===== config.mk =====
export PLATFORM = asap7
export DESIGN_NAME = m68k_bus_ctrl
export DESIGN_NICKNAME = d
export VERILOG_FILES = /design/src/rtl/m68k_bus_ctrl.sv
export SDC_FILE = /design/constraint.sdc
export NUM_CORES = 1
export LEC_CHECK = 0
export ABC_AREA = 1
export BUFFER_PORTS_ARGS = -buffer_cell BUFx4_ASAP7_75t_R
export CAP_MARGIN = 20
export CORE_MARGIN = 2.5
export CORE_UTILIZATION = 48
export CORNER = WC
export CTS_CLUSTER_DIAMETER = 30
export CTS_CLUSTER_SIZE = 28
export DETAILED_ROUTE_END_ITERATION = 7
export PLACE_DENSITY_LB_ADDON = 0.08
export SLEW_MARGIN = 20
export SYNTH_ARGS = -nofsm -noshare
export SYNTH_HDL_FRONTEND = slang
export SYNTH_SLANG_ARGS = --single-unit

===== constraint.sdc =====
# times in ps, capacitances in fF
create_clock -name clk -period 485 [get_ports clk]
set_input_delay 48.5 -clock clk [delete_from_list [all_inputs] [get_ports clk]]
set_output_delay 48.5 -clock clk [all_outputs]
set_load 5 [all_outputs]

===== src/rtl/m68k_bus_ctrl.sv =====
// Bus controller between the 68000 soft core and the on-chip boot ROM.
// Decodes core cycles, sequences ROM reads and terminates each cycle with DTACK or BERR.
module m68k_bus_ctrl #(
    parameter logic [31:0] ROM_BASE       = 32'h0000_0000,
    parameter int          ROM_AW         = 11,
    parameter int          ROM_LATENCY    = 1,
    parameter int          TIMEOUT_CYCLES = 64
) (
    input  logic        clk,
    input  logic        reset_n,
    input  logic [31:0] cpu_addr,
    input  logic        cpu_as_n,
    input  logic        cpu_uds_n,
    input  logic        cpu_lds_n,
    input  logic        cpu_rw,
    output logic [15:0] cpu_data_in,
    output logic        cpu_dtack_n,
    output logic        cpu_berr_n,
    output logic [31:0] rom_addr,
    output logic        rom_enable,
    input  logic [15:0] rom_data,
    input  logic        rom_berr
);

    typedef enum logic [2:0] {
        ST_IDLE = 3'd0,
        ST_WAIT = 3'd1,
        ST_ACK  = 3'd2,
        ST_BERR = 3'd3,
        ST_MISS = 3'd4
    } state_t;

    localparam logic [3:0] LAT_C = 4'(ROM_LATENCY);
    localparam logic [9:0] TMO_C = 10'(TIMEOUT_CYCLES);

    state_t      state_r;
    logic [3:0]  cnt_r;
    logic [9:0]  tcnt_r;
    logic        start_s;
    logic        hit_s;

    assign start_s = ~cpu_as_n & (~cpu_uds_n | ~cpu_lds_n);
    assign hit_s   = (cpu_addr[31:ROM_AW] == ROM_BASE[31:ROM_AW]);

    // Cycle sequencer; cnt_r counts down the ROM latency so capture lands ROM_LATENCY+1 edges after the start.
    always_ff @(posedge clk or negedge reset_n) begin
        if (!reset_n) begin
            state_r     <= ST_IDLE;
            cnt_r       <= 4'd0;
            tcnt_r      <= 10'd0;
            cpu_data_in <= 16'h0000;
            cpu_dtack_n <= 1'b1;
            cpu_berr_n  <= 1'b1;
            rom_addr    <= 32'h0000_0000;
            rom_enable  <= 1'b0;
        end else begin
            case (state_r)
                ST_IDLE: begin
                    if (start_s) begin
                        if (hit_s) begin
                            if (cpu_rw) begin
                                state_r    <= ST_WAIT;
                                rom_addr   <= cpu_addr;
                                rom_enable <= 1'b1;
                                cnt_r      <= LAT_C;
                            end else begin
                                state_r    <= ST_BERR;
                                cpu_berr_n <= 1'b0;
                            end
                        end else begin
                            state_r <= ST_MISS;
                            tcnt_r  <= 10'd1;
                        end
                    end else begin
                        state_r <= ST_IDLE;
                    end
                end
                ST_WAIT: begin
                    if (cpu_as_n) begin
                        state_r    <= ST_IDLE;
                        rom_enable <= 1'b0;
                        cnt_r      <= 4'd0;
                    end else if (cnt_r == 4'd0) begin
                        cpu_data_in <= rom_data;
                        rom_enable  <= 1'b0;
                        if (rom_berr) begin
                            state_r    <= ST_BERR;
                            cpu_berr_n <= 1'b0;
                        end else begin
                            state_r     <= ST_ACK;
                            cpu_dtack_n <= 1'b0;
                        end
                    end else begin
                        cnt_r <= cnt_r - 4'd1;
                    end
                end
                ST_ACK: begin
                    if (cpu_as_n) begin
                        state_r     <= ST_IDLE;
                        cpu_dtack_n <= 1'b1;
                    end else begin
                        state_r <= ST_ACK;
                    end
                end
                ST_BERR: begin
                    if (cpu_as_n) begin
                        state_r    <= ST_IDLE;
                        cpu_berr_n <= 1'b1;
                    end else begin
                        state_r <= ST_BERR;
                    end
                end
                ST_MISS: begin
                    // An AS negation on the timeout edge still counts as the core giving up first.
                    if (cpu_as_n) begin
                        state_r <= ST_IDLE;
                        tcnt_r  <= 10'd0;
                    end else if (tcnt_r == TMO_C) begin
                        state_r    <= ST_BERR;
                        cpu_berr_n <= 1'b0;
                        tcnt_r     <= 10'd0;
                    end else begin
                        tcnt_r <= tcnt_r + 10'd1;
                    end
                end
                default: begin
                    state_r     <= ST_IDLE;
                    cnt_r       <= 4'd0;
                    tcnt_r      <= 10'd0;
                    cpu_dtack_n <= 1'b1;
                    cpu_berr_n  <= 1'b1;
                    rom_enable  <= 1'b0;
                end
            endcase
        end
    end

endmodule


== Word level (Yosys, flattened, before mapping) ==
Cells that the tools add are included.

* Add/sub/neg operators: 2
* Multipliers: 0
* Div/mod/pow operators: 0
* $lt $le $gt $ge: 0
* Equality and inequality tests: 21
* Shift-type cells: 0
* Multiplexer cells: 42
* Bitwise gates (word level): 9
* Reductions and logical operators: 14

{| class="wikitable"
|+ Operators with widths
! cell !! number
|-
| two-way mux 10 bit || 4
|-
| case mux 10 bit (3 select lines) || 1
|-
| inequality test 2 bit (second input constant) || 13
|-
| zero test 21 bit || 1
|-
| two-way mux 4 bit || 5
|-
| two-way mux 1 bit || 18
|-
| two-way mux 3 bit || 6
|-
| case mux 3 bit (5 select lines) || 1
|-
| AND reduction 5 bit || 3
|-
| case mux 4 bit (3 select lines) || 1
|-
| adder 10 x 1 -> 10 bit (second input constant) || 1
|-
| == test 10 x 7 -> 1 bit (second input constant) || 1
|-
| AND reduction 10 bit || 1
|-
| inequality test 3 bit (second input constant) || 3
|-
| OR reduction 3 bit || 3
|-
| inverter 1 bit || 7
|-
| == test 3 x 2 -> 1 bit (second input constant) || 2
|-
| two-way mux 2 bit || 3
|-
| case mux 1 bit (3 select lines) || 2
|-
| AND reduction 3 bit || 2
|-
| case mux 1 bit (5 select lines) || 1
|-
| zero test 4 bit || 1
|-
| AND reduction 4 bit || 1
|-
| subtractor 4 x 1 -> 4 bit (second input constant) || 1
|-
| other kinds (6) || 6
|}

* Bits in registers: 68
* Bits in latches: 0
* RAM bits: 0
* ROM bits: 0
* Bits of input ports: 55
* Output and inout port bits: 51
* Word-level logic and storage cells: 96
* Memories: 0

== Depth between registers and ports, before layout ==
Gate-level depths: netlist (run 1).

* Depth in word-level cells: 5
* Mapped depth: 9
* Depth with buffers taken out: 9

== Worst setup path after synthesis (run 1) ==
Ideal clock, no wire load.

* Path type: flip-flop to flip-flop
* Start point: reg state_r[0]
* End point: reg rom_addr[22]
* Library setup time: 33.7 ps
* Arrival: 375.9 ps
* Data required time: 451.3 ps
* Setup slack: 75.4 ps
* Stages on the path, launching flop included: 7
* Path buffers: 1
* Period minus slack after synthesis: 409.6 ps
* Path through: DFFASRHQNx1 NAND2x2 NOR2x2 AND2x2 NAND2x2 BUFx4f AND2x4

* Longest elaborated chain between the ends: 2

{| class="wikitable"
|+ Ends and longest elaborated chain
! item !! RTL line !! RTL
|-
| start: declaration || 36 || <nowiki>state_t state_r;</nowiki>
|-
| start signal: assignment || 48 || <nowiki>state_r <= ST_IDLE;</nowiki>
|-
| start signal: assignment || 62 || <nowiki>state_r <= ST_WAIT;</nowiki>
|-
| start signal: assignment || 67 || <nowiki>state_r <= ST_BERR;</nowiki>
|-
| zero test 3 bit || 57 || <nowiki>case (state_r)</nowiki>
|-
| AND reduction 4 bit (no source line) || - ||
|-
| end signal: assignment || 63 || <nowiki>rom_addr <= cpu_addr;</nowiki>
|-
| end: declaration || 19 || <nowiki>output logic [31:0] rom_addr,</nowiki>
|}

Every way passes these cells.
A chain may end at the register's enable or synchronous reset.

== Worst setup path after layout (run 1) ==
* Start point: reg state_r[0]
* End point: reg rom_addr[8]

Same word-level chain as after synthesis.

==> results.ini, run 1 <==
[outcome]
status = finished, final reports clean

[timing]
finalSetupTns_ps = 0
whs_ps = 10.5
setup_slack_ps = 25.0
fin_skew_ps = 9.65
min_period_ps = 460
rsz0062_at_grt = no
fin_crit_sh_pct = 94.8
slew_headroom_pct = 31.2
finalHoldViolations = 0
slew_violations = 0
worst_slew_pin_slew_ps = 220
setup_violations = 0
max_clock_freq_mhz = 2170

[synthesis]
synth_cell_type_count = 29
synth_cells = 383
syn_area_per_cell_um2 = 0.139
ys_warn_count = 1
ys_ff_latch = 68
synth_top_flop_cell = DFFASRHQNx1
synth_area_um2 = 53.2
async_flop_share_pct = 100
synth_seq_area_share_pct = 48.5

[die]
core_um2 = 107
chipWidth_um = 15.5
rows = 38
die_h_um = 15.5
start_util_pct = 49.5
ios = 106
die_area_um2 = 241

[drt]
drt_pass1_iterations = 3
routedWlPerCell_um = 1.72
viasPerCell = 5.62
ant_nets = 0
vias = 3927
wl_m2_um = 438
wl_um = 1200
wl_m3_um = 534
drc = 0
routed-wl-m4_um = 136
initialDrtViolationCount = 100

[worst_setup_path]
start_kind = flip-flop
r2r-start = state_r[0]
cp.required_ps = 551
arrival_ps = 526
r2r_end = rom_addr[8]
critPathMaxFanout = 22
endpoint_kind = flip-flop
crit_start = state_r[0]
r2r_cells = 7
crit_type = reg2reg
r2r_slack_ps = 25

[final_layout]
drive_above_1_share_pct = 38.2
syn2layout_area_growth_pct = 39.8
layout_commonest_cell = BUFx4
num-nets-final = 673
antenna_cells = 0
fin_util_pct = 69.2
layout_common_cells = 105 x BUFx4, 89 x INVx1, 68 x DFFASRHQNx1, 68 x TIEHIx1, 65 x BUFx2

[grt]
grt_pass1_wl_um = 1850
grt.total_usage_pct = 5.92
gr-usage-m4_pct = 3.16
grt_pass1_vias = 3586
top_usage_layer = M2
use_m3_pct = 10.7
grtUsagem2_pct = 12.5
grt_max_degree = 59
gr-total-overflow = 0

[clocking]
cts_made_buffers = 9
htreeDepth = 3
path_clk_slew_ps = 59
hold_buffers = 36
tritoncts_num_sinks = 68
cts_resized = 0
cts_tree = done
clockRootBuffer = BUFx2
cts_buffer_depth = 2
post-cts-setup-buffers = 0
clk_latency_ps = 100

[flow_run]
drv_cap = 0

[placed_design]
dp_slack_ps = 41.8
gp_congestion = 0.530
portBuffers = 105
dp.final_hpwl_um = 911

[worst_hold_path]
hp-start = rom_data[10]
holdPathEnd = cpu_data_in[10]
hold_path.class = in2reg
holdPathStages = 3

[power]
powerDensity_mw_per_mm2 = 6860
power_mw = 0.510
leakage_nw = 868
irDropWorstVdd_v = 0.00410

worst max-delay path, stage by stage, from the launching register on:
cell	delay, ps
DFFASRHQNx1	141
NAND2x2	49
NOR2x2	40
AND2x2	47
NAND2x2	20
BUFx3	70
NAND2x1	33
OAI21x1	18
cell usage after synthesis, types with 3 or more instances:
master       number  area share, %
NAND2x1          38            6.2
AND3x1            5           0.82
XOR2x2            6            1.8
INVx2             5           0.55
NAND3x1           3           0.90
BUFx6f            3           0.82
NOR2x2            4            1.1
AO21x1           21            3.5
OAI21x1          29            6.4
OR3x1             5           0.82
BUFx3             3           0.49
NAND2x2           3           0.82
AND2x2           19            3.1
INVx1            89            7.3
AO22x2            6            1.6
DFFASRHQNx1      68             48
AOI21x1          12            2.6
AND2x4           10            2.7
NOR2x1           41            6.7
state kept, by name (all words and copies together) (netlist names):
register and count:
rom_addr 32, cpu_data_in 16, tcnt_r 10, cnt_r 4
state_r 3, cpu_berr_n 1, cpu_dtack_n 1, rom_enable 1
per-layer routing:
metal / vias to the layer above / part of all wire [%]
M7: - / 0
M6: 0 / 0
M5: 2 / 7.6
M4: 74 / 11
M3: 225 / 44
M2: 2077 / 36
M1: 1549 / -
cell type report:
cell class / instances / area [um^2]
multi-input cells: 211 / 22.2
fillers: 586 / 33.1
repair buffers: 165 / 15.2
well taps: 76 / 2.22
flip-flops and latches: 68 / 25.8
tie cells: 68 / 2.97
inverters: 95 / 4.27
clock inverters: 5 / 0.700
clock buffers: 11 / 1.06
power breakdown:
part | internal, mW | total, mW | switching (mW)
registers | 0.131 | 0.151 | 0.0205
logic | 0.110 | 0.274 | 0.163
clock network | 0.0336 | 0.0848 | 0.0511
kinds of logic after synthesis:
group	after synthesis	synth area share [%]
buffers and inverters	103	9.78
AND/OR/NAND/NOR	134	25.0
other	1	0.0822
AO/OA/AOI/OAI	71	14.8
XOR/XNOR	6	1.81
flip-flops	68	48.5
through the flow:
step	cells	area (um^2)
2_1_floorplan	450	56.1
3_3_place_gp	629	68.7
3_5_place_dp	629	68.7
4_1_cts	681	73.1
5_1_grt	699	74.4
6_report	699	74.4
worst max path at each step:
stage / endpoint / slack, ps
floorplan: rom_addr[22] / 75
global placement: rom_addr[3] / 52
detailed placement: rom_addr[8] / 42
CTS: rom_addr[8] / 30
global route: rom_addr[2] / 11
finish: rom_addr[8] / 25
No activity file was read; power rests on OpenSTA's default activity.
==> run 2: changes to the inputs <==
--- a/config.mk
+++ b/config.mk
@@ -9,12 +9,12 @@
 export BUFFER_PORTS_ARGS = -buffer_cell BUFx4_ASAP7_75t_R
 export CAP_MARGIN = 20
 export CORE_MARGIN = 2.5
-export CORE_UTILIZATION = 48
+export CORE_UTILIZATION = 45
 export CORNER = WC
 export CTS_CLUSTER_DIAMETER = 30
 export CTS_CLUSTER_SIZE = 28
 export DETAILED_ROUTE_END_ITERATION = 7
-export PLACE_DENSITY_LB_ADDON = 0.08
+export PLACE_DENSITY = 0.79
 export SLEW_MARGIN = 20
 export SYNTH_ARGS = -nofsm -noshare
 export SYNTH_HDL_FRONTEND = slang
==> results.ini, run 2 (same netlist as run 1, synthesis figures left out) <==
[worst_setup_path]
start_kind = flip-flop
crit_chain = INVx4 -> NOR2x2 -> AND3x2 -> AND2x4 -> NOR2x2 -> NAND2x2 -> INVx2 -> AOI21x1
slowest_stage = DFFASRHQNx1
endpoint_kind = flip-flop
r2r_cells = 8
r2r-start = state_r[2]
arrival_ps = 493
critPathMaxFanout = 14
slowest_delay_ps = 110
cp.required_ps = 545
path_common_cell = NOR2x2
r2r_slack_ps = 52
r2r_end = cnt_r[3]
crit_type = reg2reg

[timing]
setup_violations = 0
slew_headroom_pct = 31.8
rsz0062_at_grt = no
worst_slew_pin_slew_ps = 218
slew_violations = 0
finalSetupTns_ps = 0
max_clock_freq_mhz = 2310
setup_slack_ps = 51.7
fin_crit_sh_pct = 89.3
fin_skew_ps = 5.87
min_period_ps = 433
finalHoldViolations = 0

[clocking]
htreeDepth = 3
cts_buffer_depth = 2
cts_made_buffers = 9
cts_tree = done
cts_resized = 0
path_clk_slew_ps = 33
tritoncts_num_sinks = 68
clk_latency_ps = 90
clockRootBuffer = BUFx4

[final_layout]
fillers = 565
top_regs = rom_addr x32, cpu_data_in x16, tcnt_r x10
largest_register_ffs = 32
num-nets-final = 647
seq_area_um2 = 25.8
layout_commonest_cell = BUFx4
syn2layout_area_growth_pct = 36.1
drive_above_1_share_pct = 35.4
regMostFlops = rom_addr
antenna_cells = 0
multi_input_comb_area_um2 = 22.2
layout_common_cells = 114 x BUFx4, 89 x INVx1, 68 x DFFASRHQNx1, 68 x TIEHIx1, 41 x NOR2x1
fin_util_pct = 63.7

[power]
sequentialPowerShare_pct = 29.8
leakage_nw = 845
switching_share_pct = 44.7
combPwrFrac_pct = 53.0
p_switching_mw = 0.228
irDropWorstVdd_v = 0.00676
clkPwrFrac_pct = 17.2
powerDensity_mw_per_mm2 = 7030
p_int_mw = 0.281

[grt]
use_m3_pct = 10.4
top_usage_layer = M2
grt.total_usage_pct = 5.80
gr-usage-m4_pct = 3.66
grt_pass1_vias = 3662
grt_pass1_wl_um = 1880
gr-total-overflow = 0
grtUsagem2_pct = 12.6
grt_max_degree = 59

[drt]
vias = 3820
drc = 0
initialDrtViolationCount = 66
drt_pass1_iterations = 4
wl_um = 1170
ant_nets = 0
routedWlPerCell_um = 1.74
viasPerCell = 5.67

[placed_design]
dp_slack_ps = 53.6
gp_congestion = 0.543
dp.final_hpwl_um = 945
portBuffers = 105

[die]
die_h_um = 15.9
chipWidth_um = 15.9
core_um2 = 114
rows = 39
start_util_pct = 46.8
die_area_um2 = 252
ios = 106

[worst_hold_path]
hp-start = cpu_rw
hold_path.class = in2reg
holdPathStages = 4
holdPathEnd = state_r[1]

[outcome]
status = finished, final reports clean

[flow_run]
drv_cap = 0

==> run 2: cell types whose count changed in the layout (fill, tap and decap cells not counted), sizes merged <==
cell | previous run | this run
BUF | 176 | 151
CKINVDC | 1 | 0
INV | 99 | 98
==> run 2: what timing repair did <==
item,4_1_cts,5_1_grt
hold endpoints to repair,31,0
hold buffers,28,0
setup endpoints to repair,0,0
setup buffers,0,0
==> run 2: cell type report <==
class | count | area share (%)
Inverter | 95 | 5.90
Sequential cell | 68 | 35.6
Clock inverter | 3 | 0.342
Tie cell | 68 | 4.11
Tap cell | 78 | 3.14
Multi-Input combinational cell | 211 | 30.6
Timing Repair Buffer | 139 | 18.4
Clock buffer | 12 | 1.89
==> run 2: power by group through the flow <==
stage | clock network (mW) | registers (mW) | logic (mW)
2_1_floorplan | 0 | 0.153 | 0.201
3_3_place_gp | 0 | 0.154 | 0.264
3_5_place_dp | 0 | 0.155 | 0.268
4_1_cts | 0.0885 | 0.152 | 0.272
5_1_grt | 0.0930 | 0.154 | 0.285
6_report | 0.0874 | 0.152 | 0.270
==> run 2: stage by stage <==
step	cells	total power, mW	hold WS, ps	cell area (um^2)
global route	674	0.532	13.2	72.4
finish	674	0.509	14.6	72.4
detailed placement	631	0.422	83.8	68.7
global placement	631	0.418	81.5	68.7
floorplan	450	0.355	5.66	56.1
CTS	674	0.512	13.0	72.4
==> run 2: worst max-delay path: cells and delay by family (launching register included) <==
kind,cells,cell delay (ps)
AND/OR/NAND/NOR,5,219
flip-flops,1,110
buffers and inverters,2,53
AO/OA/AOI/OAI,1,18
==> run 2: worst max path at each step <==
stage	from	to	slack [ps]	cells past startpoint
after global routing	state_r[0]	tcnt_r[0]	32	8
after global placement	state_r[2]	cnt_r[3]	63	8
final	state_r[2]	cnt_r[3]	52	8
after CTS	state_r[2]	cnt_r[3]	52	8
after detailed placement	state_r[0]	tcnt_r[0]	54	8
after floorplan	state_r[0]	rom_addr[22]	75	6
==> run 2: per-layer routing <==
| layer | routed length, um | vias to the layer above |
|---|---|---|
| M1 | - | 1496 |
| M2 | 409 | 2019 |
| M3 | 520 | 253 |
| M4 | 191 | 52 |
| M5 | 53 | 0 |
| M6 | 0 | 0 |
| M7 | 0 | - |
==> run 3: changes to the inputs <==
--- a/config.mk
+++ b/config.mk
@@ -7,8 +7,6 @@
 export LEC_CHECK = 0
 export ABC_AREA = 1
 export BUFFER_PORTS_ARGS = -buffer_cell BUFx4_ASAP7_75t_R
-export CAP_MARGIN = 20
-export CORE_MARGIN = 2.5
 export CORE_UTILIZATION = 45
 export CORNER = WC
 export CTS_CLUSTER_DIAMETER = 30
==> constraint.sdc (replaced) <==
# times in ps, capacitances in fF
create_clock -name clk -period 430 [get_ports clk]
set_input_delay 43 -clock clk [delete_from_list [all_inputs] [get_ports clk]]
set_output_delay 43 -clock clk [all_outputs]
set_load 5 [all_outputs]
==> results.ini, run 3 (same netlist as run 1, synthesis figures left out) <==
[worst_hold_path]
hp-start = cpu_rw
holdPathEnd = state_r[1]
holdPathStages = 4
hold_path.class = in2reg

[worst_setup_path]
arrival_ps = 474
r2r-start = state_r[0]
crit_type = reg2reg
critPathMaxFanout = 20
slowest_delay_ps = 109
r2r_cells = 6
r2r_slack_ps = 16
start_kind = flip-flop
endpoint_kind = flip-flop
cp.required_ps = 490
r2r_end = cpu_data_in[8]
crit_start = state_r[0]
crit_chain = BUFx2 -> NOR2x2 -> AND3x2 -> AND2x4 -> BUFx5 -> AO21x1
slowest_stage = DFFASRHQNx1

[timing]
finalSetupTns_ps = 0
rsz0062_at_grt = no
setup_violations = 0
worst_slew_pin_slew_ps = 207
max_clock_freq_mhz = 2420
finalHoldViolations = 0
min_period_ps = 414
fin_crit_sh_pct = 96.2
slew_headroom_pct = 35.3
fin_skew_ps = 5.29
whs_ps = 11.7
slew_violations = 0

[final_layout]
fin_util_pct = 64.1
num-nets-final = 652
regMostFlops = rom_addr
top_regs = rom_addr x32, cpu_data_in x16, tcnt_r x10
stdcell_count = 679
drive_above_1_share_pct = 35.9
largest_register_ffs = 32
syn2layout_area_growth_pct = 37.0
antenna_cells = 0
layout_commonest_cell = BUFx4
layout_common_cells = 114 x BUFx4, 89 x INVx1, 68 x DFFASRHQNx1, 68 x TIEHIx1, 41 x NOR2x1

[drt]
viasPerCell = 5.55
vias = 3768
routed-wl-m4_um = 121
initialDrtViolationCount = 58
highest_layer = M5
wl_m3_um = 468
ant_nets = 0
wl_um = 995
drt_pass1_iterations = 3
drc = 0
routedWlPerCell_um = 1.47
wl_m2_um = 362

[clocking]
cts_resized = 0
cts_buffer_depth = 2
cts_tree = done
post-cts-setup-buffers = 0
htreeDepth = 3
clockRootBuffer = BUFx4
path_clk_slew_ps = 30
clk_latency_ps = 88
cts_made_buffers = 9
tritoncts_num_sinks = 68

[power]
powerDensity_mw_per_mm2 = 7880
leakage_nw = 856
power_mw = 0.574
irDropWorstVdd_v = 0.00694

[placed_design]
dp.cells = 636
dp.final_hpwl_um = 775
portBuffers = 105
gp_congestion = 0.541

[die]
chipWidth_um = 12.9
die_area_um2 = 166
start_util_pct = 46.8
ios = 106
die_h_um = 12.9
core_um2 = 114
rows = 39

[grt]
grt_max_degree = 57
grt.total_usage_pct = 7.69
grt_pass1_vias = 3684
gr-total-overflow = 0
grt_pass1_wl_um = 1680

[flow_run]
drv_cap = 0

[outcome]
status = finished, final reports clean

[run 3: changes by cell type in the layout (fill, tap and decap cells not counted), sizes merged]
cell / change
INV: -2
BUF: +7
[run 3: area by class of cell]
class	count	area, um^2
clock buffers	14	1.52
well taps	78	2.27
fillers	541	40.9
tie cells	68	2.97
clock inverters	1	0.0729
inverters	95	4.27
flip-flops and latches	68	25.8
repair buffers	144	13.8
multi-input cells	211	22.2
[run 3: per-layer routing]
metal	global-route usage, %	vias up
M4	3.72	55
M2	17.1	1992
M3	14.5	215
M1	-	1506
M5	2.67	0
M6	0	0
M7	0	-
[run 3: power breakdown]
part / leakage (nW) / total, mW / internal, mW / switching [mW]
Clock: 26.3 / 0.0956 / 0.0491 / 0.0465
Sequential: 136 / 0.170 / 0.148 / 0.0219
Combinational: 693 / 0.308 / 0.125 / 0.182
[run 3: worst max-delay path by stage]
stage,slack (ps),cells after the start,end
2_1_floorplan,20,6,rom_addr[22]
3_3_place_gp,31,6,cpu_data_in[10]
3_5_place_dp,22,6,cpu_data_in[5]
4_1_cts,17,6,cpu_data_in[5]
5_1_grt,2,7,cpu_data_in[8]
6_report,16,6,cpu_data_in[8]
[run 3: critical path: cells and delay by family (launching register included)]
| kind | cells | cell delay [ps] |
|---|---|---|
| flip-flops | 1 | 109 |
| buffers and inverters | 2 | 105 |
| AO/OA/AOI/OAI | 1 | 38 |
| AND/OR/NAND/NOR | 3 | 129 |
[run 3: repair_timing]
action | CTS | global route
hold buffers | 28 | 0
endpoints found under the hold margin | 51 | 0
endpoints found under the setup margin | 0 | 0
[run 3: stage by stage]
| stage | worst slack [ps] | instance area (um^2) |
|---|---|---|
| CTS | 16.5 | 72.9 |
| global placement | 30.8 | 69.2 |
| floorplan | 20.4 | 56.1 |
| global route | 1.92 | 72.9 |
| detailed placement | 22.1 | 69.2 |
| finish | 16.1 | 72.9 |
